Note: the PDK is modified. The flow below ran on IHP SG13G2 with a modified .lib file, in which the cells' delays, pin capacitances and power were randomly rescaled. The results are therefore not those of the original IHP SG13G2. The other PDK files (.lef, .gds, wire RC) are unchanged.

`config.mk`:
```
export PLATFORM = ihp-sg13g2
export DESIGN_NAME = lsu_mem_ctrl
export DESIGN_NICKNAME = d
export VERILOG_FILES = /design/src/rtl/lsu_mem_ctrl.sv
export SDC_FILE = /design/constraint.sdc
export NUM_CORES = 1
export LEC_CHECK = 0
export ABC_AREA = 1
export BUFFER_PORTS_ARGS = -buffer_cell sg13g2_buf_2
export CORE_MARGIN = 20
export CORE_UTILIZATION = 30
export DETAILED_ROUTE_END_ITERATION = 8
export LIB_FILES = /design/modified/sg13g2_stdcell_typ_1p20V_25C.lib
export PLACE_DENSITY = 0.51
export RECOVER_POWER = 50
export SYNTH_ARGS = -nofsm -noshare
export SYNTH_HDL_FRONTEND = slang
export SYNTH_SLANG_ARGS = --single-unit
```
`constraint.sdc`:
```
create_clock -name clk_i -period 1.2 [get_ports clk_i]
set_input_delay 0.06 -clock clk_i [delete_from_list [all_inputs] [get_ports clk_i]]
set_output_delay 0.06 -clock clk_i [all_outputs]
set_load 0.01 [all_outputs]
```
`src/rtl/lsu_mem_ctrl.sv`:
```
// lsu_mem_ctrl: load/store front-end for single_port_mem.
//
// Accepts one memory op at a time from the LSU issue logic and drives the memory's
// en/re/wr command pulses. It then waits for mem_done and returns a tagged response.
// Sub-word loads are shifted down and sign- or zero-extended. Sub-word stores are
// performed as a read-modify-write of the containing word.
//
// Ports
//   clk_i, rst_ni          clock (rising edge), asynchronous active-low reset
//   req_*_i / req_ready_o  request channel; accept = req_valid_i & req_ready_o
//   resp_*_o / resp_ready_i response channel; resp_valid_o held until resp_ready_i
//   mem_en/re/wr_o         single-cycle command pulses to single_port_mem
//   mem_addr_o             word-aligned address, stable through ISSUE and WAIT
//   mem_wdata_o            write data, stable through ISSUE and WAIT
//   mem_rdata_i            read data, valid while mem_done_i is high
//   mem_done_i             one-cycle completion pulse from memory
module lsu_mem_ctrl #(
  parameter int unsigned ADDR_WIDTH     = 20,
  parameter int unsigned DATA_WIDTH     = 32,
  parameter int unsigned TAG_WIDTH      = 6,
  parameter int unsigned TIMEOUT_CYCLES = 64
) (
  input  logic                  clk_i,
  input  logic                  rst_ni,
  input  logic                  req_valid_i,
  output logic                  req_ready_o,
  input  logic                  req_is_store_i,
  input  logic [1:0]            req_size_i,
  input  logic                  req_unsigned_i,
  input  logic [ADDR_WIDTH-1:0] req_addr_i,
  input  logic [DATA_WIDTH-1:0] req_wdata_i,
  input  logic [TAG_WIDTH-1:0]  req_tag_i,
  output logic                  resp_valid_o,
  input  logic                  resp_ready_i,
  output logic [TAG_WIDTH-1:0]  resp_tag_o,
  output logic [DATA_WIDTH-1:0] resp_data_o,
  output logic                  resp_err_o,
  output logic                  mem_en_o,
  output logic                  mem_re_o,
  output logic                  mem_wr_o,
  output logic [ADDR_WIDTH-1:0] mem_addr_o,
  output logic [DATA_WIDTH-1:0] mem_wdata_o,
  input  logic [DATA_WIDTH-1:0] mem_rdata_i,
  input  logic                  mem_done_i
);

  localparam int unsigned CntWidth = $clog2(TIMEOUT_CYCLES + 1);
  localparam logic [CntWidth-1:0] CntLast = CntWidth'(TIMEOUT_CYCLES - 1);

  localparam logic [1:0] SzByte = 2'b00;
  localparam logic [1:0] SzHalf = 2'b01;
  localparam logic [1:0] SzWord = 2'b10;

  typedef enum logic [2:0] {
    StIdle,
    StRdIssue,
    StRdWait,
    StWrIssue,
    StWrWait,
    StResp
  } state_e;

  // Shift the addressed lane(s) down to bit 0, then extend.
  function automatic logic [31:0] load_extract(input logic [31:0] word,
                                               input logic [1:0]  size,
                                               input logic [1:0]  off,
                                               input logic        uns);
    logic [7:0]  b;
    logic [15:0] h;
    logic [31:0] res;
    b = 8'(word >> {off, 3'b000});
    h = off[1] ? word[31:16] : word[15:0];
    unique case (size)
      SzByte:  res = uns ? {24'b0, b} : {{24{b[7]}}, b};
      SzHalf:  res = uns ? {16'b0, h} : {{16{h[15]}}, h};
      default: res = word;
    endcase
    return res;
  endfunction

  // Overlay the right-justified store data onto the addressed lane(s) of old.
  function automatic logic [31:0] store_merge(input logic [31:0] old,
                                              input logic [31:0] wd,
                                              input logic [1:0]  size,
                                              input logic [1:0]  off);
    logic [31:0] res;
    res = old;
    unique case (size)
      SzByte: begin
        case (off)
          2'd0:    res[7:0]   = wd[7:0];
          2'd1:    res[15:8]  = wd[7:0];
          2'd2:    res[23:16] = wd[7:0];
          default: res[31:24] = wd[7:0];
        endcase
      end
      SzHalf: begin
        if (off[1]) res[31:16] = wd[15:0];
        else        res[15:0]  = wd[15:0];
      end
      default: res = wd;
    endcase
    return res;
  endfunction

  state_e                state_q, state_d;
  logic                  is_store_q, is_store_d;
  logic [1:0]            size_q, size_d;
  logic                  uns_q, uns_d;
  logic [1:0]            off_q, off_d;
  logic [DATA_WIDTH-1:0] wdata_q, wdata_d;
  logic [TAG_WIDTH-1:0]  tag_q, tag_d;
  logic [CntWidth-1:0]   cnt_q, cnt_d;
  logic                  req_ready_q, req_ready_d;
  logic                  resp_valid_q, resp_valid_d;
  logic [DATA_WIDTH-1:0] resp_data_q, resp_data_d;
  logic                  resp_err_q, resp_err_d;
  logic                  mem_en_q, mem_en_d;
  logic                  mem_re_q, mem_re_d;
  logic                  mem_wr_q, mem_wr_d;
  logic [ADDR_WIDTH-1:0] mem_addr_q, mem_addr_d;
  logic [DATA_WIDTH-1:0] mem_wdata_q, mem_wdata_d;

  logic req_illegal;
  logic timeout_hit;

  assign req_illegal = (req_size_i == 2'b11) ||
                       ((req_size_i == SzHalf) && req_addr_i[0]) ||
                       ((req_size_i == SzWord) && (req_addr_i[1:0] != 2'b00));

  // A mem_done on the final WAIT cycle is checked first, so it wins over the timeout.
  assign timeout_hit = (cnt_q == CntLast);

  always_comb begin
    state_d     = state_q;
    is_store_d  = is_store_q;
    size_d      = size_q;
    uns_d       = uns_q;
    off_d       = off_q;
    wdata_d     = wdata_q;
    tag_d       = tag_q;
    cnt_d       = cnt_q;
    resp_data_d = resp_data_q;
    resp_err_d  = resp_err_q;
    mem_addr_d  = mem_addr_q;
    mem_wdata_d = mem_wdata_q;

    unique case (state_q)
      StIdle: begin
        if (req_valid_i) begin
          is_store_d  = req_is_store_i;
          size_d      = req_size_i;
          uns_d       = req_unsigned_i;
          off_d       = req_addr_i[1:0];
          wdata_d     = req_wdata_i;
          tag_d       = req_tag_i;
          mem_addr_d  = {req_addr_i[ADDR_WIDTH-1:2], 2'b00};
          resp_data_d = '0;
          resp_err_d  = 1'b0;
          if (req_illegal) begin
            resp_err_d = 1'b1;
            state_d    = StResp;
          end else if (req_is_store_i && (req_size_i == SzWord)) begin
            mem_wdata_d = req_wdata_i;
            state_d     = StWrIssue;
          end else begin
            state_d = StRdIssue;
          end
        end
      end
      StRdIssue: begin
        cnt_d   = '0;
        state_d = StRdWait;
      end
      StRdWait: begin
        if (mem_done_i) begin
          if (is_store_q) begin
            mem_wdata_d = store_merge(mem_rdata_i, wdata_q, size_q, off_q);
            state_d     = StWrIssue;
          end else begin
            resp_data_d = load_extract(mem_rdata_i, size_q, off_q, uns_q);
            state_d     = StResp;
          end
        end else if (timeout_hit) begin
          resp_err_d  = 1'b1;
          resp_data_d = '0;
          state_d     = StResp;
        end else begin
          cnt_d = cnt_q + 1'b1;
        end
      end
      StWrIssue: begin
        cnt_d   = '0;
        state_d = StWrWait;
      end
      StWrWait: begin
        if (mem_done_i) begin
          state_d = StResp;
        end else if (timeout_hit) begin
          resp_err_d  = 1'b1;
          resp_data_d = '0;
          state_d     = StResp;
        end else begin
          cnt_d = cnt_q + 1'b1;
        end
      end
      StResp: begin
        if (resp_ready_i) state_d = StIdle;
      end
      default: state_d = StIdle;
    endcase

    // Handshake and command outputs are flops decoded from the next state, so each
    // one mirrors the state register exactly and can never glitch.
    req_ready_d  = (state_d == StIdle);
    resp_valid_d = (state_d == StResp);
    mem_re_d     = (state_d == StRdIssue);
    mem_wr_d     = (state_d == StWrIssue);
    mem_en_d     = mem_re_d | mem_wr_d;
  end

  always_ff @(posedge clk_i or negedge rst_ni) begin
    if (!rst_ni) begin
      state_q      <= StIdle;
      is_store_q   <= 1'b0;
      size_q       <= 2'b00;
      uns_q        <= 1'b0;
      off_q        <= 2'b00;
      wdata_q      <= '0;
      tag_q        <= '0;
      cnt_q        <= '0;
      req_ready_q  <= 1'b1;
      resp_valid_q <= 1'b0;
      resp_data_q  <= '0;
      resp_err_q   <= 1'b0;
      mem_en_q     <= 1'b0;
      mem_re_q     <= 1'b0;
      mem_wr_q     <= 1'b0;
      mem_addr_q   <= '0;
      mem_wdata_q  <= '0;
    end else begin
      state_q      <= state_d;
      is_store_q   <= is_store_d;
      size_q       <= size_d;
      uns_q        <= uns_d;
      off_q        <= off_d;
      wdata_q      <= wdata_d;
      tag_q        <= tag_d;
      cnt_q        <= cnt_d;
      req_ready_q  <= req_ready_d;
      resp_valid_q <= resp_valid_d;
      resp_data_q  <= resp_data_d;
      resp_err_q   <= resp_err_d;
      mem_en_q     <= mem_en_d;
      mem_re_q     <= mem_re_d;
      mem_wr_q     <= mem_wr_d;
      mem_addr_q   <= mem_addr_d;
      mem_wdata_q  <= mem_wdata_d;
    end
  end

  assign req_ready_o  = req_ready_q;
  assign resp_valid_o = resp_valid_q;
  assign resp_tag_o   = tag_q;
  assign resp_data_o  = resp_data_q;
  assign resp_err_o   = resp_err_q;
  assign mem_en_o     = mem_en_q;
  assign mem_re_o     = mem_re_q;
  assign mem_wr_o     = mem_wr_q;
  assign mem_addr_o   = mem_addr_q;
  assign mem_wdata_o  = mem_wdata_q;

endmodule

```
`ihp-sg13g2_excerpts/config.mk`:
```
# Some lines of ihp-sg13g2/config.mk
# The design's config.mk overrides what is set with ?=.
export DONT_USE_CELLS += \
sg13g2_lgcp_1 \
sg13g2_sighold \
sg13g2_slgcp_1 \
sg13g2_dfrbp_2
export MIN_ROUTING_LAYER    ?= Metal2
export MAX_ROUTING_LAYER    ?= Metal5
```
`ihp-sg13g2_excerpts/tech.lef`:
```
# Some lines of ihp-sg13g2/lef/sg13g2_tech.lef
LAYER Metal1
  TYPE ROUTING ;
  DIRECTION HORIZONTAL ;
  PITCH 0.42 ;
  WIDTH 0.16 ;
END Metal1
LAYER Metal2
  TYPE ROUTING ;
  DIRECTION VERTICAL ;
  PITCH 0.48 ;
  WIDTH 0.20 ;
END Metal2
LAYER Metal3
  TYPE ROUTING ;
  DIRECTION HORIZONTAL ;
  PITCH 0.42 ;
  WIDTH 0.20 ;
END Metal3
LAYER Metal4
  TYPE ROUTING ;
  DIRECTION VERTICAL ;
  PITCH 0.48 ;
  WIDTH 0.20 ;
END Metal4
LAYER Metal5
  TYPE ROUTING ;
  DIRECTION HORIZONTAL ;
  PITCH 0.42 ;
  WIDTH 0.20 ;
END Metal5
# Some lines of ihp-sg13g2/lef/sg13g2_stdcell.lef
SITE CoreSite
  CLASS CORE ;
  SIZE 0.48 BY 3.78 ;
END CoreSite
```
`ihp-sg13g2_excerpts/setRC.tcl`:
```
# Some lines of ihp-sg13g2/setRC.tcl
# kohm/um and pF/um, for estimates until the routed wires are extracted.
set_layer_rc -layer Metal2 -resistance 2.53519E-03 -capacitance 1.69121E-04
set_layer_rc -layer Metal3 -resistance 1.54329E-03 -capacitance 1.82832E-04
set_layer_rc -layer Metal4 -resistance 6.31424E-04 -capacitance 1.66454E-04
set_layer_rc -layer Metal5 -resistance 6.84051E-04 -capacitance 8.57431E-05
set_wire_rc -signal -resistance 2.07259E-03 -capacitance 1.73072E-04
set_wire_rc -clock -resistance 2.48603E-03 -capacitance 1.44812E-04
```
`ihp-sg13g2_excerpts/modified/cells.lib`:
```
/* modified .lib (not the original values) */
/* An excerpt, not the whole library; the values are the modified ones that the flow read. Cells:
   for some kinds of gate, the type with the most total area after synthesis of the first run. It
   also covers part of the worst setup path after synthesis of the first run. Some of that path's
   arcs have their delay table, with only the index points near the path's slews and loads. Further
   tables are examples, with their first few index points only. Other cells, attributes and tables
   are omitted. */
/* /design/modified/sg13g2_stdcell_typ_1p20V_25C.lib (modified) */
library (sg13g2_stdcell_typ_1p20V_25C) {
  delay_model : table_lookup;
  capacitive_load_unit (1,pf);
  leakage_power_unit : "1pW";
  time_unit : "1ns";
  voltage_unit : "1V";
  input_threshold_pct_fall : 50;
  input_threshold_pct_rise : 50;
  nom_voltage : 1.2;
  output_threshold_pct_fall : 50;
  output_threshold_pct_rise : 50;
  slew_lower_threshold_pct_fall : 20;
  slew_lower_threshold_pct_rise : 20;
  slew_upper_threshold_pct_fall : 80;
  slew_upper_threshold_pct_rise : 80;
  power_lut_template (POWER_7x7ds1) {
    variable_1 : input_transition_time;
    variable_2 : total_output_net_capacitance;
  }
  lu_table_template (TIMING_DELAY_7x7ds1) {
    variable_1 : input_net_transition;
    variable_2 : total_output_net_capacitance;
  }
  power_lut_template (passive_POWER_7x1ds1) {
    variable_1 : input_transition_time;
  }
  cell (sg13g2_a21oi_1) {
    area : 9.072;
    cell_leakage_power : 138.517;
    pin (Y) {
      direction : "output";
      function : "!((A1*A2)+B1)";
      timing () {
        related_pin : "A1";
        timing_sense : negative_unate;
        timing_type : combinational;
        cell_rise (TIMING_DELAY_7x7ds1) {
          index_1 ("0.0186, 0.0966");
          index_2 ("0.001, 0.0234, 0.039");
          values ( \
            "0.0314298, 0.119731, 0.180053", \
            "0.048674, 0.141479, 0.202085" \
          );
        }
      }
    }
    pin (A1) {
      direction : "input";
      capacitance : 0.00198919;
      rise_capacitance : 0.00197071;
      fall_capacitance : 0.00200767;
    }
    pin (A2) {
      direction : "input";
      capacitance : 0.00201266;
      rise_capacitance : 0.00204324;
      fall_capacitance : 0.00198209;
    }
    pin (B1) {
      direction : "input";
      capacitance : 0.00189967;
      rise_capacitance : 0.00194621;
      fall_capacitance : 0.00185314;
    }
  }
  cell (sg13g2_buf_8) {
    area : 23.5872;
    cell_leakage_power : 879.716;
    pin (X) {
      direction : "output";
      function : "A";
      timing () {
        related_pin : "A";
        timing_sense : positive_unate;
        timing_type : combinational;
        cell_rise (TIMING_DELAY_7x7ds1) {
          index_1 ("0.0186, 0.0966");
          index_2 ("0.001, 0.1872, 0.312");
          values ( \
            "0.0318461, 0.0733653, 0.0983695", \
            "0.0533967, 0.0955861, 0.120505" \
          );
        }
        cell_fall (TIMING_DELAY_7x7ds1) {
          index_1 ("0.0186, 0.0966");
          index_2 ("0.001, 0.1872, 0.312");
          values ( \
            "0.0359333, 0.0732929, 0.0936521", \
            "0.0571129, 0.0951621, 0.115556" \
          );
        }
      }
    }
    pin (A) {
      direction : "input";
      capacitance : 0.00599605;
      rise_capacitance : 0.0060962;
      fall_capacitance : 0.0058959;
    }
  }
  cell (sg13g2_dfrbpq_1) {
    area : 48.9888;
    cell_leakage_power : 495.201;
    pin (Q) {
      direction : "output";
      function : "IQ";
      timing () {
        related_pin : "CLK";
        timing_sense : non_unate;
        timing_type : rising_edge;
        cell_fall (TIMING_DELAY_7x7ds1) {
          index_1 ("0.0186, 0.0966, 0.174");
          index_2 ("0.001, 0.0234, 0.039");
          values ( \
            "0.134228, 0.181933, 0.212046", \
            "0.166948, 0.214762, 0.244995", \
            "0.188944, 0.236733, 0.266933" \
          );
        }
      }
    }
    pin (CLK) {
      direction : "input";
      capacitance : 0.00196647;
      rise_capacitance : 0.00210824;
      fall_capacitance : 0.00180108;
      internal_power () {
        rise_power (passive_POWER_7x1ds1) {
          index_1 ("0.0186, 0.0966, 0.174");
          values ( \
            "0.012041, 0.0116199, 0.0116487" \
          );
        }
      }
    }
    pin (D) {
      direction : "input";
      capacitance : 0.00100793;
      rise_capacitance : 0.00100077;
      fall_capacitance : 0.0010151;
    }
    pin (RESET_B) {
      direction : "input";
      capacitance : 0.00361153;
      rise_capacitance : 0.00361858;
      fall_capacitance : 0.00360565;
    }
    ff (IQ,IQN) {
      clear : "RESET_B'";
      clocked_on : "CLK";
      next_state : "D";
    }
  }
  cell (sg13g2_inv_1) {
    area : 5.4432;
    cell_leakage_power : 75.6038;
    pin (Y) {
      direction : "output";
      function : "!(A)";
    }
    pin (A) {
      direction : "input";
      capacitance : 0.00286745;
      rise_capacitance : 0.0029192;
      fall_capacitance : 0.00281571;
    }
  }
  cell (sg13g2_inv_8) {
    area : 18.144;
    pin (Y) {
      direction : "output";
      function : "!(A)";
      timing () {
        related_pin : "A";
        timing_sense : negative_unate;
        timing_type : combinational;
        cell_rise (TIMING_DELAY_7x7ds1) {
          index_1 ("0.0186, 0.0966");
          index_2 ("0.001, 0.1872");
          values ( \
            "0.00996234, 0.051623", \
            "0.0183303, 0.0774791" \
          );
        }
      }
    }
    pin (A) {
      direction : "input";
      capacitance : 0.0224507;
      rise_capacitance : 0.0228521;
      fall_capacitance : 0.0220493;
    }
  }
  cell (sg13g2_mux2_1) {
    area : 18.144;
    cell_leakage_power : 253.729;
    pin (X) {
      direction : "output";
      function : "(!S*A0)+(S*A1)";
      timing () {
        related_pin : "A0";
        timing_sense : positive_unate;
        timing_type : combinational;
        cell_rise (TIMING_DELAY_7x7ds1) {
          index_1 ("0.0186, 0.0966, 0.174");
          index_2 ("0.001, 0.0234, 0.039");
          values ( \
            "0.0388812, 0.0736365, 0.0954825", \
            "0.056359, 0.091278, 0.113171", \
            "0.0682525, 0.103611, 0.125575" \
          );
        }
      }
    }
    pin (A0) {
      direction : "input";
      capacitance : 0.00214102;
      rise_capacitance : 0.00217372;
      fall_capacitance : 0.00210832;
    }
    pin (A1) {
      direction : "input";
      capacitance : 0.00222115;
      rise_capacitance : 0.00225371;
      fall_capacitance : 0.00218859;
    }
    pin (S) {
      direction : "input";
      capacitance : 0.00388874;
      rise_capacitance : 0.00392437;
      fall_capacitance : 0.0038531;
    }
  }
  cell (sg13g2_nand2_1) {
    area : 7.2576;
    cell_leakage_power : 104.807;
    pin (Y) {
      direction : "output";
      function : "!(A*B)";
      timing () {
        related_pin : "A";
        timing_sense : negative_unate;
        timing_type : combinational;
        cell_rise (TIMING_DELAY_7x7ds1) {
          index_1 ("0.0186, 0.0966");
          index_2 ("0.001, 0.0234, 0.039");
          values ( \
            "0.0136308, 0.0521162, 0.0780576", \
            "0.0262234, 0.0777078, 0.104575" \
          );
        }
      }
      internal_power () {
        related_pin : "B";
        rise_power (POWER_7x7ds1) {
          index_1 ("0.0186, 0.0966, 0.174");
          index_2 ("0.001, 0.0234, 0.039");
          values ( \
            "0.00205242, 0.00220766, 0.00218169", \
            "0.00189191, 0.00206443, 0.00206989", \
            "0.00201432, 0.00199954, 0.00203859" \
          );
        }
      }
    }
    pin (A) {
      direction : "input";
      capacitance : 0.00196243;
      rise_capacitance : 0.0019908;
      fall_capacitance : 0.00193407;
    }
    pin (B) {
      direction : "input";
      capacitance : 0.00202512;
      rise_capacitance : 0.0021053;
      fall_capacitance : 0.00194494;
    }
  }
  cell (sg13g2_nand4_1) {
    area : 10.8864;
    pin (Y) {
      direction : "output";
      function : "!(A*B*C*D)";
      timing () {
        related_pin : "A";
        timing_sense : negative_unate;
        timing_type : combinational;
        cell_fall (TIMING_DELAY_7x7ds1) {
          index_1 ("0.0186, 0.0966, 0.174");
          index_2 ("0.001, 0.0234, 0.039");
          values ( \
            "0.0342853, 0.141726, 0.215229", \
            "0.0499703, 0.161701, 0.235479", \
            "0.0610218, 0.181647, 0.25589" \
          );
        }
      }
    }
    pin (A) {
      direction : "input";
      capacitance : 0.0019523;
      rise_capacitance : 0.00197368;
      fall_capacitance : 0.00193091;
    }
    pin (B) {
      direction : "input";
      capacitance : 0.00204703;
      rise_capacitance : 0.00211275;
      fall_capacitance : 0.00198131;
    }
    pin (C) {
      direction : "input";
      capacitance : 0.00205977;
      rise_capacitance : 0.00213413;
      fall_capacitance : 0.00198541;
    }
    pin (D) {
      direction : "input";
      capacitance : 0.00203955;
      rise_capacitance : 0.00212246;
      fall_capacitance : 0.00195665;
    }
  }
  cell (sg13g2_nor2_1) {
    area : 7.2576;
    cell_leakage_power : 105.313;
    pin (Y) {
      direction : "output";
      function : "!(A+B)";
    }
    pin (A) {
      direction : "input";
      capacitance : 0.00288865;
      rise_capacitance : 0.00286157;
      fall_capacitance : 0.00291572;
    }
    pin (B) {
      direction : "input";
      capacitance : 0.00277311;
      rise_capacitance : 0.00284313;
      fall_capacitance : 0.00270307;
    }
  }
  cell (sg13g2_nor2_2) {
    area : 10.8864;
    pin (Y) {
      direction : "output";
      function : "!(A+B)";
      timing () {
        related_pin : "A";
        timing_sense : negative_unate;
        timing_type : combinational;
        cell_rise (TIMING_DELAY_7x7ds1) {
          index_1 ("0.0186, 0.0966");
          index_2 ("0.001, 0.0234");
          values ( \
            "0.0338794, 0.0913346", \
            "0.0539462, 0.117732" \
          );
        }
      }
    }
    pin (A) {
      direction : "input";
      capacitance : 0.00551315;
      rise_capacitance : 0.00546972;
      fall_capacitance : 0.00555659;
    }
    pin (B) {
      direction : "input";
      capacitance : 0.0053241;
      rise_capacitance : 0.00546356;
      fall_capacitance : 0.00518463;
    }
  }
  cell (sg13g2_o21ai_1) {
    area : 9.072;
    cell_leakage_power : 127.906;
    pin (Y) {
      direction : "output";
      function : "!((A1+A2)*B1)";
      timing () {
        related_pin : "A1";
        timing_sense : negative_unate;
        timing_type : combinational;
        cell_rise (TIMING_DELAY_7x7ds1) {
          index_1 ("0.0186, 0.0966");
          index_2 ("0.001, 0.0234");
          values ( \
            "0.0380997, 0.127467", \
            "0.0543485, 0.145938" \
          );
        }
      }
      internal_power () {
        related_pin : "B1";
        rise_power (POWER_7x7ds1) {
          index_1 ("0.0186, 0.0966");
          index_2 ("0.001, 0.0234");
          values ( \
            "0.00157079, 0.00204713", \
            "0.00142854, 0.00182821" \
          );
        }
      }
    }
    pin (A1) {
      direction : "input";
      capacitance : 0.00337155;
      rise_capacitance : 0.00346418;
      fall_capacitance : 0.00327892;
    }
    pin (A2) {
      direction : "input";
      capacitance : 0.0033406;
      rise_capacitance : 0.00352754;
      fall_capacitance : 0.00315366;
    }
    pin (B1) {
      direction : "input";
      capacitance : 0.00320963;
      rise_capacitance : 0.00329962;
      fall_capacitance : 0.00311964;
    }
  }
  cell (sg13g2_tielo) {
    area : 7.2576;
    cell_leakage_power : 41.6506;
    pin (L_LO) {
      direction : "output";
      function : "0";
    }
  }
  cell (sg13g2_xnor2_1) {
    area : 14.5152;
    cell_leakage_power : 118.808;
    pin (Y) {
      direction : "output";
      function : "!(A^B)";
      timing () {
        related_pin : "A";
        timing_sense : non_unate;
        timing_type : combinational;
        cell_rise (TIMING_DELAY_7x7ds1) {
          index_1 ("0.0186, 0.0966");
          index_2 ("0.001, 0.0234, 0.039");
          values ( \
            "0.0397092, 0.136083, 0.201733", \
            "0.0598146, 0.159566, 0.225482" \
          );
        }
      }
    }
    pin (A) {
      direction : "input";
      capacitance : 0.00432878;
      rise_capacitance : 0.00435433;
      fall_capacitance : 0.00430322;
    }
    pin (B) {
      direction : "input";
      capacitance : 0.003918;
      rise_capacitance : 0.0039344;
      fall_capacitance : 0.0039016;
    }
  }
}
```
(results with the modified .lib)
* Word level (Yosys, flattened, before mapping)
Index checks and enable logic that the tools add are counted.
** Storage, ports and cells
- Bits in registers :: 142
- Output and inout bits :: 96
- Logic and storage cells :: 107
** Operators by class
- Add/subtract/negate cells :: 1
- Equality and inequality tests :: 25
- Shifts and indexed selects :: 1
- Multiplexer cells :: 40
- Bitwise operators :: 1
- Reductions and logical operators :: 22
** Operators by type and width (number)
- $mux W32 :: 12
- $pmux W32 S2 :: 3
- $pmux W32 S3 :: 1
- $mux W16 :: 3
- $mux W8 :: 4
- $shr A32 B5 Y8 :: 1
- $mux W3 :: 7
- $pmux W3 S6 :: 1
- $ne A2 B2 Y1 const B :: 8
- $mux W7 :: 2
- $pmux W7 S2 :: 1
- $eq A3 B2 Y1 const B :: 3
- $eq A3 B3 Y1 const B :: 3
- $reduce_and A4 Y1 :: 2
- $reduce_bool A2 Y1 :: 4
- $add A7 B1 Y7 const B :: 1
- $eq A7 B6 Y1 const B :: 1
- $eq A2 B1 Y1 const B :: 3
- $eq A2 B2 Y1 const B :: 3
- $eq A3 B1 Y1 const B :: 2
- $logic_not A3 Y1 :: 2
- $reduce_and A6 Y1 :: 1
- $logic_not A2 Y1 :: 2
- $mux W1 :: 4
- other kinds (12) :: 16

* Depth between registers and ports, before layout
Gate-level depths: netlist of the first run.
- Depth after elaboration :: 9
- Mapped depth :: 15

* Worst setup path before layout of the first run
No wires, ideal clock.
- Path kind :: reg2reg
- Start point :: register state_q[1]
- End point :: register mem_wdata_q[10], in the netlist mem_wdata_o[10]
- Data arrival time :: 542 ps
- Required time :: 1102 ps
- Path slack :: 560 ps
- Cell stages (with the launch flop) :: 13
- Buffers on the path :: 5
- Period minus slack after synthesis :: 640 ps
- Cell sequence :: dfrbpq_1 -> buf_8 -> nor2_2 -> nand3_1 -> buf_4 -> inv_8 -> nand4_1 -> buf_2 -> nand2_1 -> buf_8 -> buf_8 -> nand3_1 -> nand2_1
** Between the ends
- Cells in the longest elaborated chain, start to end :: 3
** RTL lines
- start: declaration :: line 106 : state_e state_q, state_d;
- start signal: assignment :: line 224 : state_q <= StIdle;
- start signal: assignment :: line 242 : state_q <= state_d;
- $eq A3 B2 Y1 / $logic_not A3 Y1 (equally long branches) :: line 148 : unique case (state_q)
- $ne A2 B2 Y1 (no line) / $reduce_bool A2 Y1 (equally long branches)
- $reduce_and A6 Y1 (no line)
- end signal: assignment :: line 258 : mem_wdata_q <= mem_wdata_d;
- end: declaration :: line 122 : logic [DATA_WIDTH-1:0] mem_wdata_q, mem_wdata_d;
Parallel ways exist; a longest one is shown, timed or not.
A chain may end at the register's enable or synchronous reset.

* Worst setup path in the final report of the first run
- Start point :: register state_q[0]
- End point :: register mem_wdata_q[21], in the netlist mem_wdata_o[21]
Same word-level chain as after synthesis.

* Cells and area after synthesis of the first run, for the excerpt's cell types
** Instances and area
- dfrbpq_1 :: number 142, area 6956.4 µm²
- nand2_1 :: number 386, area 2801.4 µm²
- o21ai_1 :: number 87, area 789.3 µm²
- inv_1 :: number 117, area 636.9 µm²
- mux2_1 :: number 24, area 435.5 µm²
- buf_8 :: number 13, area 306.6 µm²
- a21oi_1 :: number 28, area 254.0 µm²
- xnor2_1 :: number 4, area 58.1 µm²
- inv_8 :: number 3, area 54.4 µm²
- nand4_1 :: number 3, area 32.7 µm²
- nor2_1 :: number 2, area 14.5 µm²
- nor2_2 :: number 1, area 10.9 µm²
- tielo :: number 1, area 7.3 µm²
- other types (12) :: number 256, area 2329.4 µm²
- all cells :: number 1067, area 14687.3 µm²

* Slew, load and delay along the worst setup path after synthesis of the first run
No wires, ideal clock.
** Launch
- Path kind :: reg2reg
- Clock arrival at the launching flip-flop :: 0.0000 ns
** Arcs
- dfrbpq_1 :: pins CLK to Q, edge in and out rise to fall, input slew 0.0000 ns, fanout 1, load capacitance 0.0059 pF, cell delay 0.1368 ns
- buf_8 :: pins A to X, edge in and out fall to fall, input slew 0.0248 ns, fanout 5, load capacitance 0.0152 pF, cell delay 0.0405 ns
- nor2_2 :: pins A to Y, edge in and out fall to rise, input slew 0.0123 ns, fanout 2, load capacitance 0.0041 pF, cell delay 0.0401 ns
- nand3_1 :: pins A to Y, edge in and out rise to fall, input slew 0.0292 ns, fanout 1, load capacitance 0.0025 pF, cell delay 0.0339 ns
- buf_4 :: pins A to X, edge in and out fall to fall, input slew 0.0285 ns, fanout 8, load capacitance 0.0361 pF, cell delay 0.0522 ns
- inv_8 :: pins A to Y, edge in and out fall to rise, input slew 0.0240 ns, fanout 9, load capacitance 0.0226 pF, cell delay 0.0155 ns
- nand4_1 :: pins A to Y, edge in and out rise to fall, input slew 0.0124 ns, fanout 1, load capacitance 0.0018 pF, cell delay 0.0369 ns
- buf_2 :: pins A to X, edge in and out fall to fall, input slew 0.0356 ns, fanout 6, load capacitance 0.0112 pF, cell delay 0.0472 ns
- nand2_1 :: pins A to Y, edge in and out fall to rise, input slew 0.0177 ns, fanout 1, load capacitance 0.0061 pF, cell delay 0.0222 ns
- buf_8 :: pins A to X, edge in and out rise to rise, input slew 0.0230 ns, fanout 6, load capacitance 0.0242 pF, cell delay 0.0382 ns
- buf_8 :: pins A to X, edge in and out rise to rise, input slew 0.0147 ns, fanout 10, load capacitance 0.0198 pF, cell delay 0.0350 ns
- nand3_1 :: pins A to Y, edge in and out rise to fall, input slew 0.0132 ns, fanout 1, load capacitance 0.0019 pF, cell delay 0.0287 ns
- nand2_1 :: pins A to Y, edge in and out fall to rise, input slew 0.0246 ns, fanout 1, load capacitance 0.0010 pF, cell delay 0.0146 ns
** At the end point
- Data arrival time :: 0.5418 ns
- Required time :: 1.1018 ns
- Path slack :: 0.5599 ns

(results with the modified .lib)
==> impl_metrics.toml, run 1 <==
[sta]
timing.setup.tns_ps = 0
report.final.slew_viol_count = 0
post-route-min-period_ps = 915
max_slew_margin = 0.921
max_freq_mhz = 1090
fanout_violations = 1
setup_viol = 0
setup_ws_ps = 285
holdWs_ps = 14.6
fin_skew_ps = 7.48
tightest_slew_ps = 198
finalCritPeriodShare = 0.763
hold_violations = 0
rsz0062_at_grt = "false"

[route]
drtPass1Iterations = 5
routed_wirelength_um = 40800
drtAntennaViolNets = 0
post_drt_via_cell_ratio = 5.55
drc = 0
dr.first_iter.drc_count = 374
drt-metal2-wl_um = 20500
vias = 7744
metal3_length_um = 19500
metal4_wirelength_um = 672
wire_per_inst_um = 29.2

[placement]
dp_slack_ps = 293
io_buffers = 192
dp_hpwl_um = 32800
finalWeightedCongestion = 0.562

[yosys]
synth_top_area_frac = 0.474
yosysSeqAreaShare = 0.474
synth.area.top_cells = "dfrbpq_1, nand2_1, nand3_1"
netlist_area_mm2 = 0.0147
synth.avg_cell_area_um2 = 13.8
ys_seq_elements = 142
ys_warn_count = 1
synth_cell_type_count = 25
synth_area_leader_cell = "dfrbpq_1"
synthFlopType = "dfrbpq_1"
syn_inst = 1067

[die]
fp.dieH_um = 261
core_mm2 = 0.0476
start_util = 0.309
die_w_um = 261
std_cell_rows = 57
taps = 0
io_pins = 195
die_area_mm2 = 0.0683

[power]
powerDensity_mw_per_mm2 = 1330
irDropWorstVdd_mv = 88.5
p_total_uw = 24800
leakage_uw = 1.49

[final_layout]
area_delta_synth_final_pct = 26.9
final.fill_count = 3119
antenna_cells = 0
multi_input_area_mm2 = 0.00606
drive_gt1_frac = 0.159
regArea_mm2 = 0.00696
fin_nets = 1482

[run_status]
status = "complete, but fails checks"
violations = "fanout limit"

[clock_network]
cts_made_buffers = 49
clkTransAtPathRegs_ps = 10
clock_latency_ps = 170
h-tree-depth = 5
root_buffer = "buf_8"
clock-sinks = 142
tritoncts = "built"
clockBufferDepth = 3

[worst_setup_path]
endpoint_kind = "register"
cp-start-kind = "register"
crit_type = "reg -> reg"
worstPathMaxFanout = 8
cp_data_required_time_ps = 1270
critPathArrivalTime_ps = 990

[global_route]
first_global_vias = 8129
grt_pass1_wl_um = 59900
antenna_found_initial = 0
grt_overflow = 0
grt_max_degree = 17
groute.usage.overall = 0.0783

[job]
drv_cap = 0

[worst_hold_path]
hp-class = "in -> reg"
==> stage by stage <==
step	area (um^2)	instances	util
global placement	16300	1283	0.343
global route	18600	1395	0.392
CTS	18700	1392	0.393
detailed placement	16300	1283	0.343
finish	18600	1395	0.392
floorplan	14700	1068	-
==> path summary, 6_finish.rpt <==
check	start	to	slack, ps	cells after the start
setup / recovery	state_q[0]$_DFF_PN0_	mem_wdata_o[21]$_DFFE_PN0P_	280	10
hold / removal	req_wdata_i[4]	wdata_q[4]$_DFFE_PN0P_	10	3
setup reg to reg	state_q[0]$_DFF_PN0_	mem_wdata_o[21]$_DFFE_PN0P_	280	10
hold reg to reg	cnt_q[6]$_DFFE_PN0P_	cnt_q[6]$_DFFE_PN0P_	200	2
max in group asynchronous	rst_ni	resp_data_o[29]$_DFFE_PN0P_	790	4
min in group asynchronous	rst_ni	wdata_q[31]$_DFFE_PN0P_	140	2
==> critical path: stages, from the launching register on <==
cell and delay, ps:
dfrbpq_1 190, inv_2 30, nand3_1 160, inv_4 40, buf_1 110, buf_1 110, o21ai_1 30, a21oi_1 40
nand2_1 50, nand3_1 30, nand2_1 20
==> layout by cell type (no fill, tap or decap) <==
master           n
a21oi_1         28
tielo            2
buf_8           33
a22oi_1          7
nor2_2           1
nand3b_1         6
nand4_1          3
xnor2_1          4
nor2_1           2
inv_1          117
buf_16          16
buf_2          159
nand3_1        152
dlygate4sd3_1   49
nand2_1        386
nand2_2          2
inv_2            6
nand2b_1         9
buf_1          154
inv_8            3
inv_4            1
mux2_1          24
dfrbpq_1       142
o21ai_1         87
xor2_1           1
a21oi_2          1
==> logic make-up after synthesis <==
family / count (synthesis) / synth area share
muxes: 24 / 0.0296
other: 1 / 0.000494
AOI/OAI and AO/OA: 123 / 0.0772
and+or+nand+nor: 561 / 0.301
buffers and inverters: 211 / 0.113
DFF: 142 / 0.474
xor gates and xnor gates: 5 / 0.00494
==> synthesized netlist by cell type (4+ instances only) <==
cell type and n:
buf_8 13, a21oi_1 28, nand2_1 386, a22oi_1 7
mux2_1 24, nand2b_1 9, buf_4 8, buf_1 42
nand3_1 152, inv_2 6, buf_2 21, nand3b_1 6
dfrbpq_1 142, inv_1 117, xnor2_1 4, o21ai_1 87
==> layout make-up <==
cell class                 instances  share of cell area
tie                                2            0.000779
inverter                         127              0.0400
multi-input combinational        713               0.325
timing repair buffer             348               0.173
clock buffer                      63              0.0875
sequential                       142               0.373
==> power breakdown <==
group	switching, uW	internal [uW]
Combinational	3400	3090
Sequential	782	10200
Clock	1430	5990
==> registers in the layout, summed over array words and instances, names as in the netlist <==
signal        flops
resp_err_o        1
req_ready_o       1
off_q             2
mem_en_o          1
is_store_q        1
mem_wr_o          1
mem_re_o          1
state_q           3
resp_tag_o        6
mem_wdata_o      32
resp_valid_o      1
mem_addr_o       18
wdata_q          32
resp_data_o      32
cnt_q             7
size_q            2
uns_q             1
==> routing by layer <==
| layer | global-route usage | share of wire | vias up |
|---|---|---|---|
| Metal5 | 0.000502 | 0.0017 | - |
| Metal4 | 0.0000630 | 0.016 | 2 |
| Metal3 | 0.134 | 0.48 | 120 |
| Metal2 | 0.183 | 0.50 | 3497 |
| Metal1 | - | - | 4125 |
==> what timing repair did <==
item	4_1_cts	5_1_grt
hold endpoints to repair	46	3
hold buffers	46	3
gates resized for setup	0	0
setup buffers	0	0
Power figures use the tool's default switching activity.
==> inputs of run 2 (changes only) <==
--- a/config.mk
+++ b/config.mk
@@ -11,7 +11,7 @@
 export CORE_UTILIZATION = 30
 export DETAILED_ROUTE_END_ITERATION = 8
 export LIB_FILES = /design/modified/sg13g2_stdcell_typ_1p20V_25C.lib
-export PLACE_DENSITY = 0.51
+export PLACE_DENSITY = 0.53
 export RECOVER_POWER = 50
 export SYNTH_ARGS = -nofsm -noshare
 export SYNTH_HDL_FRONTEND = slang
==> constraint.sdc (replaced) <==
create_clock -name clk_i -period 0.8 [get_ports clk_i]
set_input_delay 0.04 -clock clk_i [delete_from_list [all_inputs] [get_ports clk_i]]
set_output_delay 0.04 -clock clk_i [all_outputs]
set_load 0.01 [all_outputs]
(results with the modified .lib)
==> impl_metrics.toml, run 2 (synthesis results as in run 1) <==
[run_status]
status = "complete, but fails checks"
violations = "fanout limit"

[final_layout]
final_cell_mix = "nand2_1, buf_2, buf_1, nand3_1, dfrbpq_1"
instances_no_fill = 1439
fin_nets = 1526
final_common_cell = "nand2_1"
antenna_cells = 0
area_delta_synth_final_pct = 30.4
stdcell_area_mm2 = 0.0191
drive_gt1_frac = 0.177

[worst_setup_path]
critPathArrivalTime_ps = 810
crit_slowest_cell = "dfrbpq_1"
cp-start-kind = "register"
rr_worst_depth = 10
crit_chain = "nor2_2 > nand3_1 > buf_1 > inv_8 > nand4_1 > buf_2 > buf_1 > buf_2 > nand3_1 > nand2_1"
crit_family = "buffers and inverters"
crit_type = "reg -> reg"
cpPeakStageDelay_ps = 150
endpoint_kind = "register"
worst-path-stages = 10
regToRegSetupSlack_ps = 60
cp_data_required_time_ps = 870
critPathBufInv = 5
worstPathMaxFanout = 8
rr_startpoint = "state_q[1]$_DFF_PN0_"
reg2reg_to = "mem_wdata_o[19]$_DFFE_PN0P_"

[global_route]
grt_overflow = 0
grt_max_degree = 17
grt_pass1_wl_um = 60600
antenna_found_initial = 0
groute.usage.overall = 0.0789
first_global_vias = 8389

[sta]
holdWs_ps = 41.2
report.final.slew_viol_count = 0
fanout_violations = 1
finalCritPeriodShare = 0.927
fin_skew_ps = 3.21
rsz0062_at_grt = "false"
timing.setup.tns_ps = 0
max_slew_margin = 0.939
max_freq_mhz = 1350
post-route-min-period_ps = 742
tightest_slew_ps = 152
setup_viol = 0
hold_violations = 0

[placement]
place_inst = 1309
finalWeightedCongestion = 0.568
io_buffers = 192
dp_hpwl_um = 33100
place_area_mm2 = 0.0165

[clock_network]
root_buffer = "buf_8"
clock-sinks = 142
h-tree-depth = 5
cts_made_buffers = 49
clkTransAtPathRegs_ps = 10
tritoncts = "built"
clock_latency_ps = 170
clockBufferDepth = 3

[job]
drv_cap = 0

[power]
p_total_uw = 37800
powerDensity_mw_per_mm2 = 1970
leakage_uw = 1.48
irDropWorstVdd_mv = 51.5

[route]
vias = 7941
dr.first_iter.drc_count = 361
routed_wirelength_um = 41200
drtAntennaViolNets = 0
drc = 0
drtPass1Iterations = 4
wire_per_inst_um = 28.7
post_drt_via_cell_ratio = 5.52

[die]
taps = 0
start_util = 0.309
die_area_mm2 = 0.0683
die_w_um = 261
fp.dieH_um = 261
core_mm2 = 0.0476
io_pins = 195
std_cell_rows = 57

[worst_hold_path]
hold_end = "resp_data_o[6]$_DFFE_PN0P_"
min_from = "mem_rdata_i[6]"
hp-class = "in -> reg"
worstHoldPathCells = 5
[run 2: cell count changes in the layout (fill, tap and decap cells not counted), moves of 2 or more]
| cell | delta |
|---|---|
| dfrbpq_1 | -2 |
| nand2_1 | -2 |
| nand2_2 | +2 |
| buf_2 | +28 |
| dlygate4sd3_1 | +13 |
| buf_1 | +3 |
| dfrbpq_2 | +2 |
[run 2: worst max-delay path by stage]
stage	start	end	slack (ps)
floorplan	state_q[1]$_DFF_PN0_	mem_wdata_o[10]$_DFFE_PN0P_	160
global placement	state_q[2]$_DFF_PN0_	mem_wdata_o[14]$_DFFE_PN0P_	0.6
detailed placement	state_q[2]$_DFF_PN0_	mem_wdata_o[7]$_DFFE_PN0P_	-10
CTS	state_q[2]$_DFF_PN0_	mem_wdata_o[7]$_DFFE_PN0P_	10
global route	size_q[1]$_DFFE_PN0P_	resp_data_o[24]$_DFFE_PN0P_	6
finish	state_q[1]$_DFF_PN0_	mem_wdata_o[19]$_DFFE_PN0P_	60
[run 2: repair_timing]
action / 4_1_cts / 5_1_grt
hold buffers: 61 / 1
gates resized for setup: 2 / 15
endpoints found under the setup margin: 10 / 77
hold endpoints to repair: 61 / 1
pin swaps: 1 / 2
setup buffers: 1 / 5
[run 2: layout make-up]
| type | instances | area, um^2 |
|---|---|---|
| fill | 3110 | 28400 |
| multi-input combinational | 713 | 6070 |
| sequential | 142 | 6960 |
| timing repair buffer | 392 | 3720 |
| clock buffer | 63 | 1630 |
| tie | 2 | 14.5 |
| inverter | 127 | 749 |
[run 2: routing by layer]
layer   global-route usage  vias up  routed length, um  share of wire
Metal1                   -     4208                  -              -
Metal2               0.184     3595              20400           0.49
Metal3               0.136      134              19800           0.48
Metal4            0.000504        4               1010          0.024
Metal5                   0        -                 24        0.00058
[run 2: through the flow]
step            util  setup WS, ps
2_1_floorplan      -           160
3_3_place_gp   0.347         0.619
3_5_place_dp   0.347         -13.9
4_1_cts        0.403          10.7
5_1_grt        0.403          6.45
6_report       0.403          58.4
[run 2: worst min-delay path, stage by stage]
cell and delay (ps):
buf_2 40, nand2_1 20, nand3_1 40, nand2_1 20, nand2_1 20
[run 2: power by group]
group,switching [uW],internal (uW)
combinational,5190,5050
clock,2120,8990
sequential,1190,15200
==> inputs of run 3 (changes only) <==
--- a/config.mk
+++ b/config.mk
@@ -5,7 +5,6 @@
 export SDC_FILE = /design/constraint.sdc
 export NUM_CORES = 1
 export LEC_CHECK = 0
-export ABC_AREA = 1
 export BUFFER_PORTS_ARGS = -buffer_cell sg13g2_buf_2
 export CORE_MARGIN = 20
 export CORE_UTILIZATION = 30
(results with the modified .lib)
==> impl_metrics.toml, run 3 <==
[worst_setup_path]
rr_worst_depth = 9
endpoint_kind = "register"
reg2reg_to = "mem_wdata_o[18]$_DFFE_PN0P_"
worstPathMaxFanout = 8
regToRegSetupSlack_ps = 30
crit_type = "reg -> reg"
critPathArrivalTime_ps = 840
cp_data_required_time_ps = 880
rr_startpoint = "state_q[2]$_DFF_PN0_"
cp-start-kind = "register"

[sta]
hold_violations = 0
post-route-min-period_ps = 766
max_freq_mhz = 1310
report.final.slew_viol_count = 0
finalCritPeriodShare = 0.957
max_slew_margin = 0.939
fin_skew_ps = 17.2
setup_viol = 0
tightest_slew_ps = 153
fanout_violations = 1

[route]
drtAntennaViolNets = 0
routed_wirelength_um = 40700
post_drt_via_cell_ratio = 6.05
drc = 0
dr.first_iter.drc_count = 418
vias = 7486
drt-metal2-wl_um = 21400
wire_per_inst_um = 32.8
metal3_length_um = 18400
drtPass1Iterations = 4
metal4_wirelength_um = 908

[clock_network]
clock_latency_ps = 180
h-tree-depth = 5
cts_made_buffers = 49
root_buffer = "buf_8"
clock-sinks = 142
tritoncts = "built"
clockBufferDepth = 3
clkTransAtPathRegs_ps = 10

[run_status]
status = "complete, but fails checks"
violations = "fanout limit"

[yosys]
synthFlopType = "dfrbpq_1"
ys_warn_count = 1
synth.area.top_cells = "dfrbpq_1, mux2_1, o21ai_1"
synth.most_common_cell = "dfrbpq_1"
synth-simple-area-share = 0.170
netlist_area_mm2 = 0.0140
synth.avg_cell_area_um2 = 17.1
synth_compound_area_frac = 0.200
syn_inst = 820
synth_xor_area_frac = 0.00415
ys_top_cells_by_count = "dfrbpq_1, o21ai_1, nand2_1"
synth_top_area_frac = 0.498
yosysSeqAreaShare = 0.498
synth.mux.area_fraction = 0.0636
synth_comb_area_leader = "compound AO/OA/AOI/OAI gates"
ys_seq_elements = 142
synth_area_leader_cell = "dfrbpq_1"
synth_cell_type_count = 36

[final_layout]
post-route-util = 0.417
final.fill_count = 2859
final_common_cell = "buf_2"
final_cell_mix = "buf_2, buf_1, dfrbpq_1, o21ai_1, dlygate4sd3_1"
multi_input_area_mm2 = 0.00612
drive_gt1_frac = 0.225
antenna_cells = 0
area_delta_synth_final_pct = 36.1
fin_nets = 1325
regArea_mm2 = 0.00697

[die]
io_pins = 195
fp.dieH_um = 256
start_util = 0.307
taps = 0
die_area_mm2 = 0.0655
core_mm2 = 0.0456
die_w_um = 256
std_cell_rows = 56

[global_route]
grt_pass1_wl_um = 59500
first_global_vias = 7849
grt_max_degree = 17
groute.usage.overall = 0.0815
antenna_found_initial = 0
grt_overflow = 0

[worst_hold_path]
hold_end = "off_q[0]$_DFFE_PN0P_"
worstHoldPathCells = 3
hp-class = "in -> reg"
min_from = "req_addr_i[0]"

[placement]
io_buffers = 192
dp_hpwl_um = 32200
finalWeightedCongestion = 0.535

[job]
drv_cap = 0

[power]
irDropWorstVdd_mv = 25.3
powerDensity_mw_per_mm2 = 2040
leakage_uw = 1.41
p_total_uw = 38900
run 3: critical path, cell delays in order (launching register included):
cell	delay, ps
dfrbpq_2	160
buf_2	60
nor3_2	60
and2_1	60
a22oi_1	30
buf_2	60
buf_2	60
buf_1	50
a221oi_1	70
a21o_1	60
run 3: routing by layer:
metal | GRT usage | part of all wire | vias up
Metal3 | 0.130 | 0.45 | 153
Metal4 | 0.000200 | 0.022 | 0
Metal2 | 0.204 | 0.53 | 3488
Metal1 | - | - | 3845
Metal5 | 0 | 0 | -
run 3: area by class of cell:
type	count	area share
flip-flops and latches	142	0.366
multi-input cells	562	0.322
repair buffers	435	0.216
clock buffers	63	0.0857
inverters	34	0.00972
tie cells	2	0.000763
run 3: per-stage QoR:
| stage | setup TNS [ps] | setup WS, ps | hold WS, ps | instance area [um^2] | cells |
|---|---|---|---|---|---|
| CTS | 0 | 11.7 | 0.367 | 18900 | 1225 |
| global placement | -12.8 | -5.44 | 145 | 16300 | 1101 |
| global route | -2.23 | -1.29 | 5.58 | 19000 | 1238 |
| finish | 0 | 34.5 | 15.7 | 19000 | 1238 |
| detailed placement | 0 | 13.9 | 146 | 16300 | 1101 |
| floorplan | 0 | 71.5 | 102 | 14000 | 821 |
run 3: timing repair:
action                                  in CTS  in global routing
endpoints found under the setup margin       0                 38
resized for setup                            0                 15
setup buffers                                0                  8
hold buffers                                61                  5
endpoints found under the hold margin       63                  4
run 3: cell families after synthesis:
logic type / Yosys count
buf+inv: 115
simple gates: 255
compound gates: 254
xor+xnor: 4
flops: 142
other cells: 1
mux: 49
run 3: worst max path at each step:
stage	cells after the start	endpoint	start
after floorplan	6	cnt_q[4]$_DFFE_PN0P_	state_q[2]$_DFF_PN0_
after global placement	8	resp_data_o[23]$_DFFE_PN0P_	size_q[0]$_DFFE_PN0P_
after detailed placement	8	mem_wdata_o[18]$_DFFE_PN0P_	state_q[0]$_DFF_PN0_
after CTS	8	resp_data_o[13]$_DFFE_PN0P_	off_q[1]$_DFFE_PN0P_
after global routing	8	resp_data_o[19]$_DFFE_PN0P_	cnt_q[4]$_DFFE_PN0P_
final	9	mem_wdata_o[18]$_DFFE_PN0P_	state_q[2]$_DFF_PN0_
run 3: power by group:
group,switching (uW),internal (uW),total [uW]
Sequential,1170,15200,16400
Combinational,4990,6430,11400
Clock,2120,8980,11100
Total,8280,30600,38900
